`src/rtl/park_channel_scheduler.sv`:
```
// park_channel_scheduler
//   Shares one fixed-latency Park-transform datapath among N_CHANNELS requesters.
//   A round-robin arbiter grants at most one request per cycle. A tag pipeline
//   carries {valid, channel} beside each sample so that every d/q result comes
//   back labelled with its channel. flush blocks new grants and lets the
//   in-flight samples drain.
//
// Ports
//   clock, reset                 single clock, synchronous active-high reset
//   req_valid / req_ready        per-channel handshake, req_ready is a one-hot grant
//   req_theta/alpha/beta         packed per-channel samples (16/18/18 bits each)
//   flush                        level; blocks grants, drains the datapath
//   park_valid/theta/alpha/beta  registered issue to the shared datapath
//   park_d, park_q               datapath results, PARK_LATENCY after park_valid
//   out_valid/channel/d/q        registered, channel-labelled results
//   busy                         samples in flight
//   state                        0 IDLE, 1 ACTIVE, 2 FLUSH
//
// state  | meaning
// IDLE   | nothing in flight, waiting for the first handshake
// ACTIVE | issuing and/or draining samples
// FLUSH  | grants blocked until flush drops and the datapath is empty
module park_channel_scheduler #(
   parameter int N_CHANNELS   = 4,
   parameter int PARK_LATENCY = 3,
   parameter int CH_W         = $clog2(N_CHANNELS)
) (
   input  logic                     clock,
   input  logic                     reset,
   input  logic [N_CHANNELS-1:0]    req_valid,
   output logic [N_CHANNELS-1:0]    req_ready,
   input  logic [16*N_CHANNELS-1:0] req_theta,
   input  logic [18*N_CHANNELS-1:0] req_alpha,
   input  logic [18*N_CHANNELS-1:0] req_beta,
   input  logic                     flush,
   output logic                     park_valid,
   output logic [15:0]              park_theta,
   output logic [17:0]              park_alpha,
   output logic [17:0]              park_beta,
   input  logic [17:0]              park_d,
   input  logic [17:0]              park_q,
   output logic                     out_valid,
   output logic [CH_W-1:0]          out_channel,
   output logic [17:0]              out_d,
   output logic [17:0]              out_q,
   output logic                     busy,
   output logic [1:0]               state
);

   localparam int IF_W = $clog2(PARK_LATENCY + 3);

   localparam logic [1:0] ST_IDLE   = 2'd0;
   localparam logic [1:0] ST_ACTIVE = 2'd1;
   localparam logic [1:0] ST_FLUSH  = 2'd2;

   logic [CH_W-1:0] rr_ptr;
   logic [CH_W-1:0] grant;
   logic            grant_found;
   logic            block;
   logic            handshake;
   int              idx;
   logic [CH_W-1:0] park_ch;
   logic            tag_v  [PARK_LATENCY];
   logic [CH_W-1:0] tag_ch [PARK_LATENCY];
   logic [IF_W-1:0] in_flight;

   // Scan rr_ptr, rr_ptr+1, ... modulo N; first requester wins.
   always_comb begin
      grant       = '0;
      grant_found = 1'b0;
      idx         = 0;
      for (int i = 0; i < N_CHANNELS; i++) begin
         idx = int'(rr_ptr) + i;
         if (idx >= N_CHANNELS) idx = idx - N_CHANNELS;
         if (!grant_found && req_valid[idx]) begin
            grant_found = 1'b1;
            grant       = CH_W'(idx);
         end
      end
   end

   // The flush input itself blocks grants too, so a request arriving in the
   // same cycle that flush rises keeps waiting.
   assign block     = flush || (state == ST_FLUSH);
   assign handshake = grant_found && !block;
   assign busy      = (in_flight != '0);

   always_comb begin
      req_ready = '0;
      if (handshake) req_ready[grant] = 1'b1;
   end

   always_ff @(posedge clock) begin
      if (reset) begin
         rr_ptr      <= '0;
         park_valid  <= 1'b0;
         park_theta  <= '0;
         park_alpha  <= '0;
         park_beta   <= '0;
         park_ch     <= '0;
         out_valid   <= 1'b0;
         out_channel <= '0;
         out_d       <= '0;
         out_q       <= '0;
         in_flight   <= '0;
         state       <= ST_IDLE;
         for (int i = 0; i < PARK_LATENCY; i++) begin
            tag_v[i]  <= 1'b0;
            tag_ch[i] <= '0;
         end
      end else begin
         park_valid <= handshake;
         if (handshake) begin
            park_theta <= req_theta[16*grant +: 16];
            park_alpha <= req_alpha[18*grant +: 18];
            park_beta  <= req_beta[18*grant +: 18];
            park_ch    <= grant;
            rr_ptr     <= (grant == CH_W'(N_CHANNELS - 1)) ? '0 : grant + 1'b1;
         end

         // Stage 0 is loaded from the issue register, so the last stage lines
         // up with park_d/park_q PARK_LATENCY cycles after park_valid.
         tag_v[0]  <= park_valid;
         tag_ch[0] <= park_ch;
         for (int i = 1; i < PARK_LATENCY; i++) begin
            tag_v[i]  <= tag_v[i-1];
            tag_ch[i] <= tag_ch[i-1];
         end

         out_valid   <= tag_v[PARK_LATENCY-1];
         out_channel <= tag_ch[PARK_LATENCY-1];
         out_d       <= park_d;
         out_q       <= park_q;

         case ({handshake, out_valid})
            2'b10:   in_flight <= in_flight + 1'b1;
            2'b01:   in_flight <= in_flight - 1'b1;
            default: in_flight <= in_flight;
         endcase

         case (state)
            ST_IDLE: begin
               if (flush)          state <= ST_FLUSH;
               else if (handshake) state <= ST_ACTIVE;
            end
            ST_ACTIVE: begin
               if (flush)                                state <= ST_FLUSH;
               else if (in_flight == '0 && !handshake) state <= ST_IDLE;
            end
            ST_FLUSH: begin
               if (!flush && in_flight == '0) state <= ST_IDLE;
            end
            default: state <= ST_IDLE;
         endcase
      end
   end

endmodule

```
`config.mk`:
```
export PLATFORM = asap7
export DESIGN_NAME = park_channel_scheduler
export DESIGN_NICKNAME = d
export VERILOG_FILES = /design/src/rtl/park_channel_scheduler.sv
export SDC_FILE = /design/constraint.sdc
export NUM_CORES = 1
export LEC_CHECK = 0
export BUFFER_PORTS_ARGS = -buffer_cell BUFx2_ASAP7_75t_R
export CORE_MARGIN = 1.5
export CORE_UTILIZATION = 25
export CORNER = TC
export CTS_CLUSTER_DIAMETER = 20
export CTS_CLUSTER_SIZE = 10
export DETAILED_ROUTE_END_ITERATION = 8
export MAX_ROUTING_LAYER = M5
export PLACE_DENSITY = 0.61
export SLEW_MARGIN = 20
export SYNTH_ARGS = -nofsm -noshare
export SYNTH_HDL_FRONTEND = slang
export SYNTH_SLANG_ARGS = --single-unit
```
`constraint.sdc`:
```
# times in ps, capacitances in fF
create_clock -name clock -period 360 [get_ports clock]
set_input_delay 54 -clock clock [delete_from_list [all_inputs] [get_ports clock]]
set_output_delay 54 -clock clock [all_outputs]
set_load 10 [all_outputs]
```
Word-level counts from Yosys, hierarchy flattened:

Memory sizes are Yosys's and may differ from the RTL's. A register that Yosys moved wholly into a read port is not among the register bits.
Cells that the tools add are included.

* $add $sub $neg: 10
* reductions and logical operators: 19
* mux-type cells: 44
* bitwise logic cells: 6
* multiply operators: 1
* order comparisons: 10
* shift operators: 3
* equality and inequality tests: 8

Operators by type and width (count)
* variable part select 72 x 8 -> 18 bit: 2
* < comparator 32 x 4 -> 1 bit (second input constant): 4
* two-way mux 32 bit: 4
* variable part select 64 x 7 -> 16 bit: 1
* two-way mux 2 bit: 13
* two-way mux 1 bit: 19
* subtractor 3 x 3 -> 4 bit (second input constant): 3
* greater-or-equal comparator 3 bit (second input constant): 3
* binary-select mux 1 bit (select 2 bit): 4
* logical AND 1 bit: 7
* adder 2 x 2 -> 3 bit (second input constant): 2
* == test 2 bit (second input constant): 3
* zero test 1 bit: 6
* multiplier 4 x 2 -> 6 bit (first input constant): 1
* inequality test 3 bit (second input constant): 2
* bitwise OR 1 bit: 6
* case mux 2 bit (3 select lines): 1
* case mux 3 bit (2 select lines): 1
* == test 2 x 1 -> 1 bit (second input constant): 2
* two-way mux 4 bit: 1
* subtractor 2 x 3 -> 4 bit (second input constant): 1
* adder 2 x 1 -> 3 bit (second input constant): 1
* adder 3 x 1 -> 3 bit (second input constant): 1
* greater-or-equal comparator 2 x 3 -> 1 bit (second input constant): 1
* other kinds (12): 12

* input bits: 251
* flip-flop bits (word level): 98
* memory bits (writable): 9
* word-level logic and storage cells: 113
* memories: 2
* output and inout bits: 99

Memory list
* tag_ch: words 3, width 2, rd ports 3, clocked after Yosys merged registers in 1, wr ports 3, RTL line 64 `logic [CH_W-1:0] tag_ch [PARK_LATENCY];`
* tag_v: words 3, width 1, rd ports 3, clocked after Yosys merged registers in 1, wr ports 3, RTL line 63 `logic tag_v [PARK_LATENCY];`

Logic depth before layout (Yosys ltp):

Gate-level depths: netlist of the first run.

* word-level depth: 21
* gate-level depth with buffers: 8

Worst setup path after synthesis of the first run:

No wires, ideal clock.

* kind: reg2out
* start: register rr_ptr[0]
* end: output port req_ready[0]
* cell stages (with the launch flop): 6
* path buffers: 2
* setup slack: 27.6 ps
* data required time: 306.0 ps
* data arrival time: 278.4 ps
* cells stage by stage: DFFHQNx1 > AO221x1 > OA21x2 > BUFx2 > BUFx2 > AND3x1

* word-level cells in the longest chain between the ends: 20
* elaborated cells between the ends (all ways): 48
* those cells by class: add/sub: 7; order compare: 6; mux: 27; reduce/logical: 8

RTL lines
* from (decl): RTL line 56 `logic [CH_W-1:0] rr_ptr;`
* from (signal assigned): RTL line 118 `rr_ptr <= (grant == CH_W'(N_CHANNELS - 1)) ? '0 : grant + 1'b1;`
* parallel branches: the longest is 19 deep, another holds subtractor 3 x 3 -> 4 bit
* two-way mux 4 bit *: RTL line 90 `if (handshake) req_ready[grant] = 1'b1;`
* to (decl): RTL line 31 `output logic [N_CHANNELS-1:0] req_ready,`

Every way passes the cells marked *. The select of a mux whose other input is x is not followed.

Worst setup path in the final report of the first run:

* start: register rr_ptr[1]
* end: output port req_ready[1]

Same word-level chain as after synthesis.

==> impl_metrics.toml, run 1 <==
[yosys]
synth_most_common_cell = "OA211x2"
synthArstFlopShare = 0
yosys-top-cells-area = "DFFHQNx1 (36%), OA211x2 (18%), AO21x1 (6.7%)"
synth_top_cell_by_area = "DFFHQNx1"
synth.top_cells.by_count = "OA211x2 (140), DFFHQNx1 (110), INVx1 (102)"
synthDistinctLibCells = 30
syn-instance-count = 694
synth_top_cell_area_share = 0.357
syn_area_per_cell_um2 = 0.130
synth_flop_cell = "DFFHQNx1"
synth_fp_nets = 945
synth-seq-area-share = 0.357
yosysWarnings = 1
syn_area_um2 = 90.0
synth-seq-cells = 110

[detailed_routing]
drc_errors = 0
wl_m3_um = 1260
avgRoutedWirePerCell_um = 2.62
drt_first_iter_violations = 266
drt-m2-wl_um = 1130
vias_per_cell = 7.14
m4_wirelength_um = 399
wl_um = 3130
route.vias.total = 8499
antenna_left = 0
drtPass1Iterations = 4

[floorplan]
ios = 350
start_util = 0.255
dieArea_um2 = 483
rows = 69
die_h_um = 22.0
core_um2 = 353
die_w_um = 22.0

[timing]
min_period_over_period = 0.968
timing.fmax_mhz = 2870
min_period_ps = 348
grt_setup_unrepaired = "true"
report.final.slew_viol_count = 0
finClkSkew_ps = 5.76
hold_viol_final = 0
tightest_slew_ps = 207
slew_headroom = 0.353
setup_viol_count_final = 0
worst_slack_ps = 11.6

[setup_path]
crit_end = "req_ready[1]"
cp.arrival_ps = 294
reg2reg_slack_ps = 17
regToRegEndpoint = "park_theta[1]"
crit_fanout = 4
r2r_start = "rr_ptr[1]"
r2r_cells = 7
crit_top_cell = "BUFx6f"
cp-startpoint = "rr_ptr[1]"
worstSetupPathType = "register to output pin"
path_cells = "BUFx6f > AOI221x1 > OA21x2 > AND3x1 > BUFx6f"
critPathMaxStageDelay_ps = 73
cp-start-kind = "register"
worst_path_max_delay_cell = "DFFHQNx2"
worstPathRequired_ps = 306
end_kind = "output pin"

[final_layout]
drive_above_1_share = 0.638
multi_input_area_um2 = 47.1
nFillCells = 1705
diodes = 0
seqCellArea_um2 = 32.1
final_nets = 1299
syn_to_final_growth_pct = 35.5
instances_no_fill = 1191

[clocking]
htreeDepth = 3
cts.reportedPaths.clkPinSlew_ps = 37
numCtsBuffers = 9
cts-root-buf = "BUFx4"
cts_tree = "built"
clockBufferDepth = 2
cts_num_sinks = 110
worstSkewPairLatency_ps = 71

[grt]
grt_pass1_vias = 7891
track_usage = 0.0974
grt_start_max_net_pins = 73
grt_pass1_wl_um = 4520
grt_overflow_total = 0

[min_path]
hp-class = "input pin to register"

[pwr]
power_density_nw_per_um2 = 8730
p_leak_uw = 0.106
ir_worst_vdd_mv = 2.33

[placed_design]
post-place-ws_ps = 34.4
hpwlAfterDp_um = 2310
portBuffers = 349
place_inst = 1120
place_congestion = 0.586

[run_status]
status = "finished, final reports clean"

[flow_run]
cap_violations = 0
[power breakdown]
group          switching (uW)  internal, uW
sequential               11.0           399
clock                     143          62.2
combinational             258           190
[cells by family (layout without fill, tap and decap cells)]
family          after synthesis  after routing  synth area share
compound gates              310            310             0.427
xor+xnor                      3              3           0.00535
buf+inv                     180            539             0.120
flops                       110            110             0.357
simple gates                 91             91            0.0917
[layout by cell type (no fill, tap or decap), types with 2 or more instances in the layout]
cell type	count
AO221x1	2
BUFx6f	9
INVx1	102
AO32x1	16
XNOR2x2	3
BUFx4	9
OA21x2	3
CKINVDCx6p67	3
NOR2x1	14
AND2x4	4
OA211x2	140
AND3x1	7
AND2x2	39
NAND2x1	3
DFFHQNx1	109
BUFx2	388
BUFx3	24
AO222x2	27
AND4x1	3
AOI21x1	20
OAI21x1	4
AO21x1	69
OR3x1	19
OA31x2	16
AOI221x1	11
[routing by layer]
metal,vias up,share of wire,GRT usage
M7,-,0,-
M5,0,0.11,0.0470
M3,634,0.40,0.127
M6,0,0,-
M1,3254,-,-
M4,239,0.13,0.0398
M2,4372,0.36,0.159
[worst min path at each step]
stage | from | to | depth (start not counted)
2_1_floorplan | tag_ch[2][0] | out_channel[0] | 1
3_3_place_gp | tag_ch[1][0] | tag_ch[2][0] | 1
3_5_place_dp | tag_ch[0][1] | tag_ch[1][1] | 1
4_1_cts | flush | state[0] | 3
5_1_grt | req_theta[7] | park_theta[7] | 3
6_report | req_beta[12] | park_beta[12] | 3
[sequential cells by signal, summed over array words and instances, names as in the netlist, 3 cells and up]
register,cells
park_beta,18
tag_v,3
out_d,18
out_q,18
in_flight,3
tag_ch,6
park_alpha,18
park_theta,16
[through the flow]
stage	util	hold WS [ps]	area (um2)	total power (uW)	TNS [ps]
3_5_place_dp	0.325	49.1	115	858	0
5_1_grt	0.345	0.190	122	1100	-7.85
6_report	0.345	4.44	122	1060	0
4_1_cts	0.342	0.489	121	1070	0
3_3_place_gp	0.325	49.0	115	857	0
2_1_floorplan	-	48.9	90.0	762	0
[what timing repair did]
action,in CTS,in global routing
gates cloned,0,0
endpoints found under the hold margin,38,2
endpoints found under the setup margin,4,4
setup buffers,5,8
resized for setup,5,8
hold buffers,40,2
pin swaps,1,6
[area by class of cell]
type	count	area share
Clock inverter	6	0.0130
Tap cell	138	0.0330
Timing Repair Buffer	420	0.259
Multi-Input combinational cell	404	0.386
Clock buffer	10	0.00813
Inverter	103	0.0371
Sequential cell	110	0.263
[worst max-delay path: cells and delay by family, from the launching register on]
family | cells | cell delay, ps
DFF | 1 | 73
AOI/OAI and AO/OA | 2 | 64
buffers and inverters | 2 | 50
and+or+nand+nor | 1 | 31
No activity file was read; power rests on OpenSTA's default activity.
==> inputs of run 2 (changes only) <==
==> constraint.sdc (replaced) <==
# times in ps, capacitances in fF
create_clock -name clock -period 350 [get_ports clock]
set_input_delay 52.5 -clock clock [delete_from_list [all_inputs] [get_ports clock]]
set_output_delay 52.5 -clock clock [all_outputs]
set_load 10 [all_outputs]
==> run 2 against run 1 <==
The flow now finishes with violations (setup timing). Critical path type is now register to register. Clock power is 7% higher. Clock skew rose by 0.51 ps. Total power rose by 4.8%. Utilization grew 0.67 points. Sequential cell count is the same. Critical path depth increased by 2. Non-clock buffer count is 28 higher. Worst hold slack better by 4.3 ps.
==> impl_metrics.toml, run 2 (synthesized netlist as in run 1, its figures left out) <==
[final_layout]
final_nets = 1327
nFillCells = 1707
most-common-layout-cells = "BUFx2 (407), OA211x2 (140), DFFHQNx1 (110), INVx1 (102), AO21x1 (69)"
final_common_cell = "BUFx2"
drive_above_1_share = 0.647
fin_util = 0.352
diodes = 0
syn_to_final_growth_pct = 38.2
instances_no_fill = 1219

[clocking]
numCtsBuffers = 9
cts-root-buf = "BUFx4"
cts_num_sinks = 110
clockBufferDepth = 2
worstSkewPairLatency_ps = 73
cts.reportedPaths.clkPinSlew_ps = 38
htreeDepth = 3
cts_tree = "built"

[pwr]
p_leak_uw = 0.109
power_density_nw_per_um2 = 8980
ir_worst_vdd_mv = 2.55
p_total_uw = 1120

[setup_path]
regToRegEndpoint = "park_theta[2]"
r2r_start = "rr_ptr[0]"
reg2reg_slack_ps = -4
worstSetupPathType = "register to register"
worstPathRequired_ps = 422
r2r_cells = 7
cp-startpoint = "rr_ptr[0]"
end_kind = "register"
crit_end = "park_theta[2]"
cp-start-kind = "register"
cp.arrival_ps = 426
crit_fanout = 72

[floorplan]
ios = 350
core_um2 = 353
start_util = 0.255
dieArea_um2 = 483
rows = 69
die_w_um = 22.0
die_h_um = 22.0

[grt]
track_usage = 0.0991
grt_pass1_vias = 8000
grt_pass1_wl_um = 4580
grt_overflow_total = 0
grt_start_max_net_pins = 73

[timing]
grt_setup_unrepaired = "true"
tightest_slew_ps = 158
min_period_over_period = 1.01
slew_headroom = 0.507
hold_viol_final = 0
min_period_ps = 354
worst_slack_ps = -4.29
setup_viol_count_final = 6
timing.fmax_mhz = 2820
finClkSkew_ps = 6.28
report.final.slew_viol_count = 0

[detailed_routing]
drc_errors = 0
antenna_left = 0
drt_first_iter_violations = 228
avgRoutedWirePerCell_um = 2.61
route.vias.total = 8639
wl_um = 3180
vias_per_cell = 7.09
drtPass1Iterations = 4

[run_status]
status = "complete, but fails checks"
violations = "setup timing"

[placed_design]
portBuffers = 349
hpwlAfterDp_um = 2350
place_congestion = 0.593
place_inst = 1128

[flow_run]
cap_violations = 0

[min_path]
hp-class = "input pin to register"
hp-start = "park_d[16]"
[run 2: cell count changes in the layout (fill, tap and decap cells not counted), moves of 2 or more]
cell,delta
BUFx2,+19
CKINVDCx6p67,-2
CKINVDCx8,+2
BUFx3,+6
[run 2: worst min path at each step]
stage	end	slack (ps)	depth (start not counted)
after floorplan	out_channel[0]	49	1
after global placement	out_valid	49	1
after detailed placement	tag_v[1]	49	1
after CTS	park_beta[12]	0.1	3
after global routing	out_d[16]	0.02	3
final	out_d[16]	9	3
[run 2: area by class of cell]
cell class	instances	area (um2)	share of cell area
multi-input cells	404	47.1	0.379
clock buffers	9	0.919	0.00739
clock inverters	7	1.71	0.0137
inverters	103	4.52	0.0364
well taps	138	4.02	0.0324
repair buffers	448	34.0	0.273
flip-flops and latches	110	32.1	0.258
[run 2: layer usage]
layer  share of wire  wire [um]  track usage  vias to the layer above
M5              0.10        330       0.0467                        0
M6                 0          0            -                        0
M1                 -          -            -                     3310
M4              0.12        386       0.0428                      235
M7                 0          0            -                        -
M2              0.36       1150        0.159                     4484
M3              0.41       1310        0.131                      610
[run 2: stage by stage]
stage               hold slack, ps  setup TNS [ps]  setup WS [ps]  area, um2
floorplan                     48.9               0           19.1       90.0
global placement              48.9               0           34.6        116
detailed placement            49.1               0           32.4        116
CTS                         0.0984               0          0.450        123
global route                0.0162           -12.8          -3.51        124
finish                        8.73           -7.82          -4.29        124
[run 2: where the power goes]
group | switching (uW) | internal (uW)
sequential | 11.2 | 411
clock | 156 | 65.8
combinational | 269 | 203
[run 2: repair_timing]
item,4_1_cts,5_1_grt
setup endpoints to repair,4,11
pin swaps,2,14
endpoints found under the hold margin,46,8
resized for setup,5,7
hold buffers,54,8
setup buffers,6,7
[run 2: critical path: stages, from the launching register on]
cell	delay, ps
DFFHQNx1	70
BUFx6f	25
AOI221x1	24
BUFx3	30
BUFx10	29
OA211x2	65
AO21x1	23
AO222x2	38
==> inputs of run 3 (changes only) <==
--- a/config.mk
+++ b/config.mk
@@ -5,15 +5,16 @@
 export SDC_FILE = /design/constraint.sdc
 export NUM_CORES = 1
 export LEC_CHECK = 0
+export ABC_AREA = 1
 export BUFFER_PORTS_ARGS = -buffer_cell BUFx2_ASAP7_75t_R
 export CORE_MARGIN = 1.5
-export CORE_UTILIZATION = 25
+export CORE_UTILIZATION = 50
 export CORNER = TC
 export CTS_CLUSTER_DIAMETER = 20
 export CTS_CLUSTER_SIZE = 10
 export DETAILED_ROUTE_END_ITERATION = 8
 export MAX_ROUTING_LAYER = M5
-export PLACE_DENSITY = 0.61
+export PLACE_DENSITY = 0.94
 export SLEW_MARGIN = 20
 export SYNTH_ARGS = -nofsm -noshare
 export SYNTH_HDL_FRONTEND = slang
==> run 3 against run 2 <==
The run still ends with setup timing unresolved. Area after synthesis rose by 13%. Worst setup slack got worse by 90 ps. Global-route usage rose by 6.8 points. Critical path type is now register to output pin. Sequential cell count did not move. Non-clock buffer count rose by 74. Register-to-register slack got worse by 33 ps. Critical path depth rose by 6. Total power rose by 130%.
==> impl_metrics.toml, run 3 <==
[setup_path]
crit_buf_inv = 5
path_delay_family = "simple AND/OR/NAND/NOR gates"
worstSetupPathType = "register to output pin"
cp.arrival_ps = 392
cp-start-kind = "register"
worstPathRequired_ps = 298
crit_fanout = 6
path_cells = "BUFx6f > BUFx6f > NOR2x2 > NOR2x2 > NAND2x2 > NOR2x1 > NAND2x1 > INVx1 > OAI21x1 > BUFx6f > NOR2x2 > AND2x4 > BUFx12f"
end_kind = "output pin"
critPathMaxStageDelay_ps = 68
worst_path_max_delay_cell = "DFFHQNx1"

[final_layout]
syn_to_final_growth_pct = 50.5
seqCellArea_um2 = 32.1
instances_no_fill = 1460
most-common-layout-cells = "BUFx2 (405), INVx1 (135), DFFHQNx1 (110), OAI21x1 (95), AND2x2 (82)"
nFillCells = 768
multi_input_area_um2 = 61.0
final_nets = 1602
final_common_cell = "BUFx2"
diodes = 0
drive_above_1_share = 0.501

[clocking]
clockBufferDepth = 2
cts_num_sinks = 110
cts.reportedPaths.clkPinSlew_ps = 41
worstSkewPairLatency_ps = 71
cts-root-buf = "BUFx4"
numCtsBuffers = 9
cts_tree = "built"
htreeDepth = 3

[yosys]
synth_most_common_cell = "INVx1"
synth_comb_area_leader = "simple AND/OR/NAND/NOR gates"
synth_top_cell_area_share = 0.316
synth-seq-area-share = 0.316
synthSimpleGateAreaFrac = 0.317
syn_area_per_cell_um2 = 0.116
yosys-top-cells-area = "DFFHQNx1 (32%), OAI21x1 (11%), AOI21x1 (8.2%)"
synth-xor-area-share = 0.00488
syn-instance-count = 875
synth_flop_cell = "DFFHQNx1"
synth-seq-cells = 110
syn_area_um2 = 102
synthDistinctLibCells = 27
yosysWarnings = 1
synth_top_cell_by_area = "DFFHQNx1"
synthArstFlopShare = 0
synth.top_cells.by_count = "INVx1 (140), DFFHQNx1 (110), OAI21x1 (95)"
synth_fp_nets = 1126
synthAdderAreaFrac = 0
synth_compound_area_frac = 0.255

[timing]
grt_setup_unrepaired = "true"
setup_viol_count_final = 57
worst_slack_ps = -94.3
tightest_slew_ps = 105
slew_headroom = 0.673
min_period_ps = 444
timing.fmax_mhz = 2250
min_period_over_period = 1.27
report.final.slew_viol_count = 0
finClkSkew_ps = 7.02
hold_viol_final = 0

[grt]
grt_pass1_vias = 9314
track_usage = 0.167
grt_pass1_wl_um = 4930
grt_start_max_net_pins = 40
grt_overflow_total = 0

[detailed_routing]
drc_errors = 0
wl_m3_um = 1620
m4_wirelength_um = 413
antenna_left = 0
drtPass1Iterations = 4
vias_per_cell = 6.64
drt_first_iter_violations = 125
drt-m2-wl_um = 1050
avgRoutedWirePerCell_um = 2.29
route.vias.total = 9694
wl_um = 3350

[floorplan]
rows = 52
die_h_um = 17.3
core_um2 = 199
die_w_um = 17.3
ios = 350
start_util = 0.509
dieArea_um2 = 298

[pwr]
internal_power_uw = 1350
p_total_uw = 2590
seqPwrFrac = 0.203
pwr-share-clk = 0.088
power_density_nw_per_um2 = 17000
p_leak_uw = 0.141
pwr-share-comb = 0.708
p_switching_uw = 1240
sw_frac_of_total = 0.478
ir_worst_vdd_mv = 5.56

[placed_design]
portBuffers = 349
place_inst = 1349
place_congestion = 0.632
hpwlAfterDp_um = 2480

[run_status]
violations = "setup timing"
status = "complete, but fails checks"

[flow_run]
cap_violations = 0

[min_path]
hp-class = "input pin to register"
-- run 3: worst paths after layout --
path | from | endpoint | slack [ps] | cells after the start
setup / recovery | rr_ptr[0] | req_ready[1] | -94 | 13
hold reg to reg | tag_ch[2][1] | out_channel[1] | 42 | 1
setup reg to reg | rr_ptr[0] | park_alpha[11] | -37 | 16
hold / removal | req_alpha[61] | park_alpha[7] | 3 | 3
-- run 3: final cells by class --
type | count | area share
Multi-Input combinational cell | 565 | 0.399
Inverter | 143 | 0.0428
Timing Repair Buffer | 522 | 0.309
Clock buffer | 9 | 0.00601
Tap cell | 104 | 0.0198
Sequential cell | 110 | 0.210
Clock inverter | 7 | 0.0134
-- run 3: cells by family after synthesis --
family,after synthesis
AND/OR/NAND/NOR,350
AO/OA/AOI/OAI,212
buffers and inverters,200
flip-flops,110
XOR/XNOR,3
-- run 3: what timing repair did --
action / 4_1_cts / 5_1_grt
hold buffers: 55 / 5
setup buffers: 6 / 19
cloned: 8 / 4
endpoints found under the hold margin: 55 / 5
pin swaps: 29 / 32
endpoints found under the setup margin: 56 / 59
gates resized for setup: 57 / 78
-- run 3: tightest hold or removal path: stages --
cell      delay (ps)
BUFx2             17
AOI211x1          16
OAI21x1           10
-- run 3: power by group through the flow --
stage | Sequential, uW | Clock [uW] | Combinational (uW)
after CTS | 526 | 231 | 1590
after floorplan | 540 | 0 | 1140
after detailed placement | 544 | 0 | 1470
after global routing | 530 | 241 | 1890
after global placement | 543 | 0 | 1460
final | 527 | 229 | 1840
-- run 3: per-stage QoR --
stage	util	hold WS (ps)	instance area (um2)	setup TNS, ps	worst slack (ps)
after floorplan	-	48.9	103	-185	-29.2
after global placement	0.677	49.1	135	-371	-15.7
after detailed placement	0.677	49.2	135	-731	-22.0
after CTS	0.730	0.125	146	-1423	-90.4
after global routing	0.767	1.63	153	-2515	-110
final	0.767	3.24	153	-1833	-94.3
-- run 3: metal layers --
metal / vias to the layer above / global-route usage / share of wire
M1: 3710 / - / -
M2: 4990 / 0.254 / 0.31
M3: 772 / 0.262 / 0.48
M4: 222 / 0.0488 / 0.12
M5: 0 / 0.0636 / 0.079
M6: 0 / - / 0
M7: - / - / 0
